--- src/rtl/mmio_led_ring_ctrl.sv ---
// MMIO peripheral on the core's MEM-stage data port: LED/switch/done registers, switch
// synchroniser and debouncer, and a prescaled rotating LED ring started by the done flag.
module mmio_led_ring_ctrl #(
  parameter logic [31:0] LED_ADDR        = 32'hFFFF_0000,
  parameter logic [31:0] SW_ADDR         = 32'hFFFF_0004,
  parameter logic [31:0] DONE_ADDR       = 32'hFFFF_0008,
  parameter int unsigned TICK_DIV        = 25_000_000,
  parameter int unsigned DEBOUNCE_CYCLES = 100_000
) (
  input  logic        clk,
  input  logic        rst_n,
  input  logic [31:0] mem_addr,
  input  logic [31:0] mem_wdata,
  input  logic        mem_we,
  input  logic        mem_re,
  output logic [31:0] mem_rdata,
  output logic        mmio_hit,
  input  logic [3:0]  switches,
  output logic [3:0]  leds,
  output logic        debug_led,
  output logic [3:0]  io_leds_reg,
  output logic        program_done,
  output logic [3:0]  led_ring,
  output logic        tick_step
);

  localparam int unsigned TickW = (TICK_DIV > 1) ? $clog2(TICK_DIV) : 1;
  localparam int unsigned DbW   = (DEBOUNCE_CYCLES > 1) ? $clog2(DEBOUNCE_CYCLES) : 1;
  localparam logic [TickW-1:0] TickLast = TickW'(TICK_DIV - 1);
  localparam logic [DbW-1:0]   DbLast   = DbW'(DEBOUNCE_CYCLES - 1);

  logic [3:0]       io_leds_q, io_leds_d;
  logic             done_q, done_d;
  logic [TickW-1:0] presc_q, presc_d;
  logic             tick_q, tick_d;
  logic [3:0]       ring_q, ring_d;
  logic [3:0]       sync1_q, sync1_d;
  logic [3:0]       sync2_q, sync2_d;
  logic [3:0]       sw_stable_q, sw_stable_d;
  logic [DbW-1:0]   db_cnt_q, db_cnt_d;

  logic hit_led, hit_sw, hit_done;

  // Loads are served whenever the address matches, so the strobe carries no information here.
  logic unused_bits;
  assign unused_bits = ^{mem_re, mem_wdata[31:4]};

  assign hit_led  = (mem_addr == LED_ADDR);
  assign hit_sw   = (mem_addr == SW_ADDR);
  assign hit_done = (mem_addr == DONE_ADDR);
  assign mmio_hit = hit_led | hit_sw | hit_done;

  // Register writes; the LED register freezes once the program has signalled completion.
  always_comb begin
    io_leds_d = io_leds_q;
    if (mem_we && hit_led && !done_q) begin
      io_leds_d = mem_wdata[3:0];
    end
    done_d = done_q | (mem_we & hit_done & mem_wdata[0]);
  end

  // Prescaler and ring; the ring steps on the same edge that raises tick_step.
  always_comb begin
    presc_d = '0;
    tick_d  = 1'b0;
    if (done_q) begin
      if (presc_q == TickLast) begin
        tick_d = 1'b1;
      end else begin
        presc_d = presc_q + 1'b1;
      end
    end

    ring_d = ring_q;
    if (done_d && !done_q) begin
      ring_d = 4'b0001;
    end else if (tick_d) begin
      ring_d = {ring_q[2:0], ring_q[3]};
    end
  end

  // Two-flop synchroniser, then a change is accepted only after DEBOUNCE_CYCLES differing cycles.
  always_comb begin
    sync1_d     = switches;
    sync2_d     = sync1_q;
    sw_stable_d = sw_stable_q;
    db_cnt_d    = db_cnt_q;
    if (sync2_q == sw_stable_q) begin
      db_cnt_d = '0;
    end else if (db_cnt_q == DbLast) begin
      sw_stable_d = sync2_q;
      db_cnt_d    = '0;
    end else begin
      db_cnt_d = db_cnt_q + 1'b1;
    end
  end

  always_ff @(posedge clk or negedge rst_n) begin
    if (!rst_n) begin
      io_leds_q   <= '0;
      done_q      <= 1'b0;
      presc_q     <= '0;
      tick_q      <= 1'b0;
      ring_q      <= '0;
      sync1_q     <= '0;
      sync2_q     <= '0;
      sw_stable_q <= '0;
      db_cnt_q    <= '0;
    end else begin
      io_leds_q   <= io_leds_d;
      done_q      <= done_d;
      presc_q     <= presc_d;
      tick_q      <= tick_d;
      ring_q      <= ring_d;
      sync1_q     <= sync1_d;
      sync2_q     <= sync2_d;
      sw_stable_q <= sw_stable_d;
      db_cnt_q    <= db_cnt_d;
    end
  end

  // Read mux sees only registered state, so a same-cycle write returns the old value.
  always_comb begin
    mem_rdata = '0;
    if (hit_led) begin
      mem_rdata = {28'b0, io_leds_q};
    end else if (hit_sw) begin
      mem_rdata = {28'b0, sw_stable_q};
    end else if (hit_done) begin
      mem_rdata = {31'b0, done_q};
    end
  end

  assign leds         = done_q ? ring_q : io_leds_q;
  assign debug_led    = done_q;
  assign io_leds_reg  = io_leds_q;
  assign program_done = done_q;
  assign led_ring     = ring_q;
  assign tick_step    = tick_q;

  ring_onehot_a: assert property (@(posedge clk) disable iff (!rst_n)
    done_q |-> $onehot(ring_q));
  tick_needs_done_a: assert property (@(posedge clk) disable iff (!rst_n)
    tick_q |-> done_q);
  done_sticky_a: assert property (@(posedge clk) disable iff (!rst_n)
    done_q |=> done_q);

endmodule
--- config.mk ---
export PLATFORM = asap7
export DESIGN_NAME = mmio_led_ring_ctrl
export DESIGN_NICKNAME = d
export VERILOG_FILES = /design/src/rtl/mmio_led_ring_ctrl.sv
export SDC_FILE = /design/constraint.sdc
export NUM_CORES = 1
export LEC_CHECK = 0
export BUFFER_PORTS_ARGS = -buffer_cell BUFx3_ASAP7_75t_R
export CAP_MARGIN = 0
export CORE_AREA = 0.8 0.8 10.9 11.1
export CORNER = BC
export DETAILED_ROUTE_END_ITERATION = 10
export DIE_AREA = 0 0 11.7 11.9
export PLACE_DENSITY = 0.88
export SLEW_MARGIN = 20
export SYNTH_ARGS = -nofsm -noshare
export SYNTH_HDL_FRONTEND = slang
export SYNTH_SLANG_ARGS = --single-unit
export TNS_END_PERCENT = 100
--- constraint.sdc ---
# times in ps, capacitances in fF
create_clock -name clk -period 340 [get_ports clk]
set_input_delay 85 -clock clk [delete_from_list [all_inputs] [get_ports clk]]
set_output_delay 85 -clock clk [all_outputs]
set_load 2 [all_outputs]
==> results of run 1 <==
-- final timing paths --
check                           slack [ps]                      to                 start  depth (start not counted)
worst max register to register          76   presc_q[21]$_DFF_PN0_  presc_q[0]$_DFF_PN0_                          5
worst min-delay path                    31    sync2_q[3]$_DFF_PN0_  sync1_q[3]$_DFF_PN0_                          1
worst max-delay path                    21            mem_rdata[2]           mem_addr[9]                          7
min in group asynchronous               58  db_cnt_q[12]$_DFF_PN0_                 rst_n                          1
worst min register to register          31    sync2_q[3]$_DFF_PN0_  sync1_q[3]$_DFF_PN0_                          1
max in group asynchronous              242   presc_q[18]$_DFF_PN0_                 rst_n                          1
-- metal layers --
layer,vias to the layer above,global-route usage
M1,1267,-
M5,0,0.0282
M2,1842,0.177
M6,0,0
M4,41,0.0301
M7,-,0
M3,209,0.165
-- critical path, cell delays in order --
cell,delay (ps)
BUFx3,10
OR4x1,25
OR5x1,36
OR4x1,31
NOR2x1,11
OA211x2,21
BUFx3,14
-- synth_stat cells --
cell type,number
OR4x1,12
OR5x2,1
AND5x1,2
OR3x4,3
TIEHIx1,1
OA211x2,4
XNOR2x2,1
TIELOx1,1
NAND2x1,39
AO21x1,1
AND3x1,29
NOR3x1,1
AND4x1,6
AND2x4,1
AOI21x1,2
XOR2x2,12
INVx1,29
DFFASRHQNx1,64
AOI221x1,1
OR5x1,8
AND3x2,1
NOR2x1,5
OA21x2,14
OAI22x1,4
OR4x2,3
OR2x2,10
OR2x4,2
AND2x2,11
OA22x2,1
OR3x1,15
BUFx6f,1
OAI21x1,9
BUFx2,38
NAND3x1,2
-- kinds of logic (layout without fill, tap and decap cells) --
group,count (synthesis),after routing,synth area share
buffers and inverters,68,108,0.0851
other,2,92,0.00178
AO/OA/AOI/OAI,36,36,0.0854
AND/OR/NAND/NOR,151,151,0.292
XOR/XNOR,13,13,0.0424
flip-flops,64,64,0.493
-- cells in the final DEF, fill, tap and decap left out, types with 10 or more instances in the layout --
cell and instances:
OR3x1 15, OR4x1 12, OR2x2 10, TIEHIx1 64, OA21x2 14, BUFx3 64
INVx1 29, AND2x2 11, AND3x1 29, TIELOx1 28, XOR2x2 12, NAND2x1 39
DFFASRHQNx1 64
-- layout make-up --
cell class / count / area (um2) / share of cell area
inverters: 29 / 1.27 / 0.0212
tie cells: 92 / 4.02 / 0.0673
repair buffers: 64 / 5.60 / 0.0937
multi-input cells: 200 / 20.7 / 0.346
clock buffers: 14 / 1.65 / 0.0276
flip-flops and latches: 64 / 24.3 / 0.406
clock inverters: 1 / 0.0729 / 0.00122
well taps: 76 / 2.22 / 0.0371
-- power by group through the flow --
stage,sequential (mW),combinational [mW],clock [mW]
3_3_place_gp,0.231,0.0749,0
5_1_grt,0.226,0.0810,0.226
2_1_floorplan,0.229,0.0606,0
6_report,0.225,0.0773,0.214
3_5_place_dp,0.231,0.0765,0
4_1_cts,0.225,0.0768,0.216
-- metrics by stage --
stage	worst slack (ps)	cell area [um2]	hold slack, ps
global route	16.4	59.7	31.1
finish	20.7	59.7	30.8
floorplan	31.2	53.1	30.8
CTS	20.7	59.7	32.2
detailed placement	21.0	58.0	32.1
global placement	22.3	58.0	31.9
==> impl_metrics.py, run 1 <==
metrics = {
    "power": {
        "p_sw_frac": 0.294,
        "sequentialPowerShare": 0.436,
        "internal-power_mw": 0.364,
        "power.leakage_nw": 31.2,
        "p_per_area_nw_per_um2": 8640,
        "clkPwrFrac": 0.414,
        "total_power_mw": 0.516,
        "power_frac_comb": 0.150,
        "irDropWorstVdd_mv": 3.57,
        "net-switching-power_mw": 0.152,
    },
    "sta": {
        "fin_setup_tns_ps": 0,
        "max_slew_margin": 0.514,
        "finClkSkew_ps": 4.22,
        "finalSetupViolCount": 0,
        "fin_crit_ps": 319,
        "fin_crit_sh": 0.939,
        "drv_slew": 0,
        "rsz0062_at_grt": "no",
        "worstMarginPinSlew_ps": 156,
        "fmax_ghz": 3.13,
        "finalHoldViolCount": 0,
    },
    "layout": {
        "layout.nets": 532,
        "regMostFlops": "presc_q",
        "final_layout_size_suffix_gt1_frac": 0.308,
        "nFillCells": 533,
        "largest_reg_flops": 25,
        "antenna_cells": 0,
        "reg_top3": "presc_q: 25 flops, db_cnt_q: 17 flops",
        "post-route-util": 0.580,
        "fin_cells": 540,
        "area_growth_pct": 21.5,
    },
    "routing": {
        "wl_m3_um": 438,
        "finalWirelength_um": 883,
        "routedWlPerCell_um": 1.64,
        "drc": 0,
        "num_vias": 3359,
        "first_pass_iters": 3,
        "avgViaCountPerCell": 6.22,
        "postRouteAntennaNets": 0,
        "drtIter0Drc": 105,
        "m4WireLength_um": 107,
        "m2_length_um": 305,
        "top_layer": "M5",
    },
    "global_route": {
        "grt_pass1_wl_mm": 1.46,
        "grt_pass1_vias": 3261,
        "overflow": 0,
        "grt_max_degree": 65,
        "gr-usage-all-layers": 0.0811,
    },
    "cts": {
        "postCtsSetupBuffers": 0,
        "cts_resized": 0,
        "clock_latency_ps": 46,
        "cts.clk_slew.worst_paths_ps": 21,
        "tritoncts": "done",
        "htree_levels": 3,
        "cts_inserted_buffers": 9,
        "root_buffer": "BUFx2",
        "cts_num_sinks": 64,
        "clockBufferDepth": 2,
        "cts_hold_buffers": 0,
    },
    "worst_setup_path": {
        "cp-start-kind": "input port",
        "arrival_ps": 234,
        "cp_max_fo": 3,
        "end_kind": "output port",
        "required_ps": 255,
        "crit_type": "in -> out",
    },
    "floorplanning": {
        "die_h_um": 11.9,
        "die-area_um2": 139,
        "die_x_um": 11.7,
        "start_util": 0.477,
        "rows": 38,
        "core_um2": 103,
        "ios": 120,
    },
    "yosys": {
        "avgSynthCellArea_um2": 0.147,
        "synth_cell_types": 34,
        "synth_top_area_cell": "DFFASRHQNx1",
        "syn-instance-count": 334,
        "synth_area_um2": 49.2,
        "synth.top_cells.by_area": "DFFASRHQNx1, NAND2x1, BUFx2, AND3x1, XOR2x2",
        "yosys.area.top_type_share": 0.493,
        "ys_seq_area_frac": 0.493,
        "synth_warnings": 1,
        "ys_seq_elements": 64,
    },
    "job": {
        "drv_cap": 0,
    },
    "run_status": {
        "outcome": "complete, no violations",
    },
    "placement": {
        "dp_hpwl_um": 661,
        "io_buffers": 62,
        "gp_congestion": 0.544,
        "dp_cells": 525,
    },
    "hold_path": {
        "hold_class": "reg -> reg",
    },
}
No activity file was read; power rests on OpenSTA's default activity.
==> run 2: changes to the inputs <==
--- a/config.mk
+++ b/config.mk
@@ -5,13 +5,14 @@
 export SDC_FILE = /design/constraint.sdc
 export NUM_CORES = 1
 export LEC_CHECK = 0
+export ABC_AREA = 1
 export BUFFER_PORTS_ARGS = -buffer_cell BUFx3_ASAP7_75t_R
 export CAP_MARGIN = 0
-export CORE_AREA = 0.8 0.8 10.9 11.1
+export CORE_AREA = 0.8 0.8 11.9 12.1
 export CORNER = BC
 export DETAILED_ROUTE_END_ITERATION = 10
-export DIE_AREA = 0 0 11.7 11.9
-export PLACE_DENSITY = 0.88
+export DIE_AREA = 0 0 12.7 12.9
+export PLACE_DENSITY = 0.87
 export SLEW_MARGIN = 20
 export SYNTH_ARGS = -nofsm -noshare
 export SYNTH_HDL_FRONTEND = slang
==> run 2 against run 1 <==
Net effect: final area grew 19%; via count grew 21%; highest routed layer unchanged; sequential power is essentially flat; final cell count grew 24%; maximum frequency shrank 0.34%; utilization grew 0.069 points; largest power group unchanged.
==> impl_metrics.py, run 2 <==
metrics = {
    "run_status": {
        "outcome": "complete, no violations",
    },
    "yosys": {
        "ys_seq_area_frac": 0.403,
        "yosysMostFrequentCell": "NAND2x1",
        "synth_cell_types": 31,
        "syn-instance-count": 452,
        "synthTopCellsByCount": "NAND2x1, DFFASRHQNx1, NOR2x1",
        "avgSynthCellArea_um2": 0.133,
        "synth_area_um2": 60.2,
        "synth_warnings": 1,
        "synth.top_cells.by_area": "DFFASRHQNx1, NAND2x1, NOR2x1, NAND3x1, INVx1",
        "yosys.area.top_type_share": 0.403,
        "ys_async_sr_fraction": 1.00,
        "ys_seq_elements": 64,
        "synth_top_area_cell": "DFFASRHQNx1",
        "synth_ff_type": "DFFASRHQNx1",
    },
    "sta": {
        "rsz0062_at_grt": "no",
        "fin_setup_tns_ps": 0,
        "drv_slew": 0,
        "worstMarginPinSlew_ps": 204,
        "fmax_ghz": 3.12,
        "finalHoldViolCount": 0,
        "max_slew_margin": 0.364,
        "fin_crit_ps": 320,
        "finClkSkew_ps": 2.98,
        "fin_crit_sh": 0.942,
        "finalSetupViolCount": 0,
    },
    "layout": {
        "design_area_um2": 71.1,
        "layout.nets": 657,
        "mostFrequentLayoutCells": "NAND2x1, BUFx3, NOR2x1, DFFASRHQNx1, TIEHIx1",
        "reg_top3": "presc_q: 25 flops, db_cnt_q: 17 flops",
        "final_layout_size_suffix_gt1_frac": 0.244,
        "mostFrequentLayoutCell": "NAND2x1",
        "fin_cells": 672,
        "regMostFlops": "presc_q",
        "area_growth_pct": 18.2,
        "antenna_cells": 0,
        "largest_reg_flops": 25,
        "nFillCells": 608,
        "ff_latch_area_um2": 24.3,
        "multi_input_area_um2": 30.5,
    },
    "power": {
        "power.leakage_nw": 36.0,
        "net-switching-power_mw": 0.184,
        "internal-power_mw": 0.325,
        "irDropWorstVdd_mv": 5.68,
        "sequentialPowerShare": 0.441,
        "p_sw_frac": 0.362,
        "p_per_area_nw_per_um2": 7160,
        "clkPwrFrac": 0.371,
        "power_frac_comb": 0.188,
    },
    "cts": {
        "cts_inserted_buffers": 9,
        "cts_hold_buffers": 0,
        "cts_resized": 0,
        "postCtsSetupBuffers": 0,
        "clockBufferDepth": 2,
        "cts.clk_slew.worst_paths_ps": 17,
        "htree_levels": 3,
        "root_buffer": "BUFx4",
        "cts_num_sinks": 64,
        "tritoncts": "done",
        "clock_latency_ps": 47,
    },
    "placement": {
        "dp_cells": 656,
        "io_buffers": 62,
        "gp_congestion": 0.537,
        "dpl-instance-area_um2": 69.6,
        "dp_hpwl_um": 830,
    },
    "routing": {
        "first_pass_iters": 3,
        "avgViaCountPerCell": 6.03,
        "finalWirelength_mm": 1.04,
        "drc": 0,
        "postRouteAntennaNets": 0,
        "drtIter0Drc": 55,
        "num_vias": 4054,
        "routedWlPerCell_um": 1.55,
    },
    "global_route": {
        "gr-usage-all-layers": 0.0815,
        "overflow": 0,
        "grt_pass1_vias": 4055,
        "grt_pass1_wl_mm": 1.77,
        "grt_max_degree": 65,
    },
    "floorplanning": {
        "die-area_um2": 164,
        "die_h_um": 12.9,
        "ios": 120,
        "core_um2": 123,
        "rows": 41,
        "start_util": 0.491,
        "die_x_um": 12.7,
    },
    "worst_setup_path": {
        "end_kind": "output port",
        "required_ps": 255,
        "cp-start-kind": "input port",
        "cpMostUsedCell": "NOR2x1",
        "cp_top_family": "simple AND/OR/NAND/NOR gates",
        "crit_type": "in -> out",
        "slowest_stage": "NAND3x1",
        "arrival_ps": 235,
        "critical_path_buf_inv_count": 3,
        "cp_max_fo": 4,
        "slowest_delay_ps": 27,
        "crit_path_cell_trace": "BUFx3, NOR2x1, NAND2x1, NOR2x1, NAND3x1, NOR2x1, BUFx3, NOR2x1, NAND2x1, BUFx3",
    },
    "hold_path": {
        "hold_class": "reg -> reg",
    },
    "job": {
        "drv_cap": 0,
    },
}
==> run 2: per-stage QoR <==
step	hold slack (ps)	utilization	worst slack (ps)	total power, mW
after floorplan	30.8	-	47.5	0.305
after global placement	31.2	0.568	21.3	0.323
after detailed placement	31.6	0.568	19.4	0.325
after CTS	31.8	0.580	19.4	0.511
after global routing	31.2	0.580	11.3	0.527
final	31.6	0.580	19.6	0.509
==> run 2: layout make-up <==
type / instances / area share
Tap cell: 82 / 0.0336
Clock inverter: 7 / 0.00799
Multi-Input combinational cell: 293 / 0.429
Timing Repair Buffer: 66 / 0.0812
Inverter: 59 / 0.0377
Clock buffer: 9 / 0.0129
Tie cell: 92 / 0.0566
Sequential cell: 64 / 0.341
==> run 2: logic make-up after synthesis <==
family / count (synthesis) / share of synthesized area
flip-flops: 64 / 0.403
other: 2 / 0.00145
AO/OA/AOI/OAI: 40 / 0.0717
XOR/XNOR: 10 / 0.0266
buffers and inverters: 93 / 0.0884
AND/OR/NAND/NOR: 243 / 0.409
==> run 2: path summary, 6_finish.rpt <==
check / end / slack (ps) / cells past startpoint / startpoint
min reg2reg: sync2_q[2]$_DFF_PN0_ / 32 / 1 / sync1_q[2]$_DFF_PN0_
max reg2reg: presc_q[12]$_DFF_PN0_ / 117 / 7 / presc_q[18]$_DFF_PN0_
min in group asynchronous: sw_stable_q[3]$_DFFE_PN0P_ / 46 / 1 / rst_n
min: sync2_q[2]$_DFF_PN0_ / 32 / 1 / sync1_q[2]$_DFF_PN0_
max in group asynchronous: debug_led$_DFF_PN0_ / 230 / 1 / rst_n
max: mmio_hit / 20 / 10 / mem_addr[14]
==> run 2: routing by layer <==
layer | track usage | part of all wire | vias to the layer above | routed length (um)
M2 | 0.165 | 0.35 | 2187 | 362
M5 | 0.0352 | 0.060 | 0 | 62
M6 | 0 | 0 | 0 | 0
M1 | - | - | 1556 | -
M4 | 0.0250 | 0.064 | 91 | 67
M7 | 0 | 0 | - | 0
M3 | 0.174 | 0.53 | 220 | 549
==> run 2: power groups by stage <==
stage	clock (mW)	combinational [mW]	sequential [mW]
floorplan	0	0.0766	0.228
global placement	0	0.0936	0.230
detailed placement	0	0.0948	0.230
CTS	0.191	0.0953	0.225
global route	0.200	0.101	0.226
finish	0.189	0.0958	0.225
==> run 3: changes to the inputs <==
--- a/config.mk
+++ b/config.mk
@@ -8,11 +8,12 @@
 export ABC_AREA = 1
 export BUFFER_PORTS_ARGS = -buffer_cell BUFx3_ASAP7_75t_R
 export CAP_MARGIN = 0
-export CORE_AREA = 0.8 0.8 11.9 12.1
+export CORE_AREA = 0.8 0.8 15.4 15.6
 export CORNER = BC
 export DETAILED_ROUTE_END_ITERATION = 10
-export DIE_AREA = 0 0 12.7 12.9
-export PLACE_DENSITY = 0.87
+export DIE_AREA = 0 0 16.2 16.4
+export MAX_ROUTING_LAYER = M5
+export PLACE_DENSITY = 0.61
 export SLEW_MARGIN = 20
 export SYNTH_ARGS = -nofsm -noshare
 export SYNTH_HDL_FRONTEND = slang
==> run 3 against run 2 <==
Net effect: setup slack improved by 1.9 ps; sequential share of layout area down 0.25 points; global-route usage fell by 1.5 points; combinational power fell by 0.4%; worst hold slack worse by 2.1 ps; non-clock buffer count shrank 1; total power fell by 0.71%; maximum frequency increased by 0.59%; utilization shrank 24 points; critical path type unchanged.
==> impl_metrics.py, run 3 (synthesis gave the netlist of run 2 again) <==
metrics = {
    "routing": {
        "drc": 0,
        "avgViaCountPerCell": 5.65,
        "m2_length_um": 424,
        "wl_m3_um": 493,
        "m4WireLength_um": 70,
        "finalWirelength_mm": 1.05,
        "routedWlPerCell_um": 1.51,
        "first_pass_iters": 3,
        "drtIter0Drc": 52,
        "num_vias": 3916,
        "postRouteAntennaNets": 0,
    },
    "worst_setup_path": {
        "crit_type": "in -> out",
        "reg2reg_to": "presc_q[11]$_DFF_PN0_",
        "reg2reg_depth": 7,
        "arrival_ps": 233,
        "cp_max_fo": 4,
        "end_kind": "output port",
        "r2r_setup_slack_ps": 123,
        "reg2reg_from": "presc_q[18]$_DFF_PN0_",
        "required_ps": 255,
        "cp-start-kind": "input port",
    },
    "sta": {
        "fin_crit_ps": 318,
        "drv_slew": 0,
        "max_slew_margin": 0.508,
        "whs_ps": 29.5,
        "fin_ws_ps": 21.5,
        "finalSetupViolCount": 0,
        "fin_setup_tns_ps": 0,
        "finalHoldViolCount": 0,
        "fin_crit_sh": 0.937,
        "worstMarginPinSlew_ps": 157,
        "finClkSkew_ps": 2.75,
        "rsz0062_at_grt": "no",
        "fmax_ghz": 3.14,
    },
    "layout": {
        "ff_latch_area_um2": 24.3,
        "design_area_um2": 71.7,
        "layout.nets": 656,
        "mostFrequentLayoutCell": "NAND2x1",
        "area_growth_pct": 19.1,
        "regMostFlops": "presc_q",
        "antenna_cells": 0,
        "reg_top3": "presc_q: 25 flops, db_cnt_q: 17 flops",
        "largest_reg_flops": 25,
        "multi_input_area_um2": 30.5,
        "mostFrequentLayoutCells": "NAND2x1, BUFx3, NOR2x1, DFFASRHQNx1, TIEHIx1",
        "nFillCells": 1008,
        "final_layout_size_suffix_gt1_frac": 0.238,
    },
    "run_status": {
        "outcome": "complete, no violations",
    },
    "power": {
        "p_per_area_nw_per_um2": 7060,
        "net-switching-power_mw": 0.165,
        "power_frac_comb": 0.189,
        "total_power_mw": 0.506,
        "irDropWorstVdd_mv": 2.17,
        "power.leakage_nw": 35.9,
        "internal-power_mw": 0.341,
        "sequentialPowerShare": 0.446,
        "clkPwrFrac": 0.366,
        "p_sw_frac": 0.326,
    },
    "placement": {
        "dp_slack_ps": 21.5,
        "gp_congestion": 0.593,
        "dpl-instance-area_um2": 70.3,
        "io_buffers": 62,
        "dp_hpwl_um": 820,
    },
    "floorplanning": {
        "die_x_um": 16.2,
        "core_um2": 213,
        "ios": 120,
        "start_util": 0.283,
        "rows": 54,
        "die-area_um2": 266,
        "die_h_um": 16.4,
    },
    "cts": {
        "clockBufferDepth": 2,
        "cts_resized": 0,
        "clock_latency_ps": 46,
        "root_buffer": "BUFx4",
        "cts.clk_slew.worst_paths_ps": 15,
        "htree_levels": 3,
        "cts_inserted_buffers": 9,
        "postCtsSetupBuffers": 0,
        "tritoncts": "done",
        "cts_hold_buffers": 0,
        "cts_num_sinks": 64,
    },
    "hold_path": {
        "min_from": "sync1_q[1]$_DFF_PN0_",
        "min_delay_worst_endpoint": "sync2_q[1]$_DFF_PN0_",
        "hold_class": "reg -> reg",
        "hold_path_depth": 1,
    },
    "global_route": {
        "grt_pass1_wl_mm": 1.75,
        "overflow": 0,
        "gr-usage-all-layers": 0.0660,
        "grt_pass1_vias": 3978,
        "grt_max_degree": 65,
    },
    "job": {
        "drv_cap": 0,
    },
}
run 3: changes by cell type in the layout (fill, tap and decap cells not counted), sizes merged:
cell,before,now
BUF,75,76
INV,66,60
run 3: critical path, stage by stage:
cell     delay, ps
BUFx3           10
NOR2x1           8
NAND2x1         10
NOR2x1          17
NAND3x1         27
NOR2x1          23
INVx1           21
OAI22x1         14
BUFx3           17
run 3: worst max-delay path by stage:
stage | to | start | depth (start not counted)
after global placement | mem_rdata[2] | mem_addr[14] | 9
after floorplan | mem_rdata[1] | mem_addr[14] | 8
after CTS | mem_rdata[1] | mem_addr[14] | 9
final | mem_rdata[2] | mem_addr[14] | 9
after global routing | mem_rdata[2] | mem_addr[10] | 9
after detailed placement | mem_rdata[1] | mem_addr[14] | 9
run 3: cell type report:
cell class / instances / area share
clock inverter: 1 / 0.00102
tie: 92 / 0.0562
tap: 108 / 0.0439
inverter: 59 / 0.0374
multi-input combinational: 293 / 0.426
sequential: 64 / 0.339
timing repair buffer: 65 / 0.0793
clock buffer: 11 / 0.0177
run 3: per-stage QoR:
| step | cells | utilization |
|---|---|---|
| floorplan | 542 | - |
| finish | 693 | 0.337 |
| CTS | 693 | 0.337 |
| detailed placement | 681 | 0.331 |
| global route | 693 | 0.337 |
| global placement | 681 | 0.331 |
run 3: metal layers:
metal	global-route usage	vias up	share of wire
M4	0.0163	60	0.067
M7	-	-	0
M1	-	1550	-
M6	-	0	0
M3	0.0982	174	0.47
M2	0.109	2132	0.41
M5	0.0261	0	0.055
run 3: power groups by stage:
stage	Combinational, mW	Sequential [mW]	Clock, mW
2_1_floorplan	0.0766	0.228	0
3_3_place_gp	0.0937	0.230	0
3_5_place_dp	0.0947	0.230	0
4_1_cts	0.0950	0.226	0.189
5_1_grt	0.101	0.226	0.198
6_report	0.0954	0.225	0.185
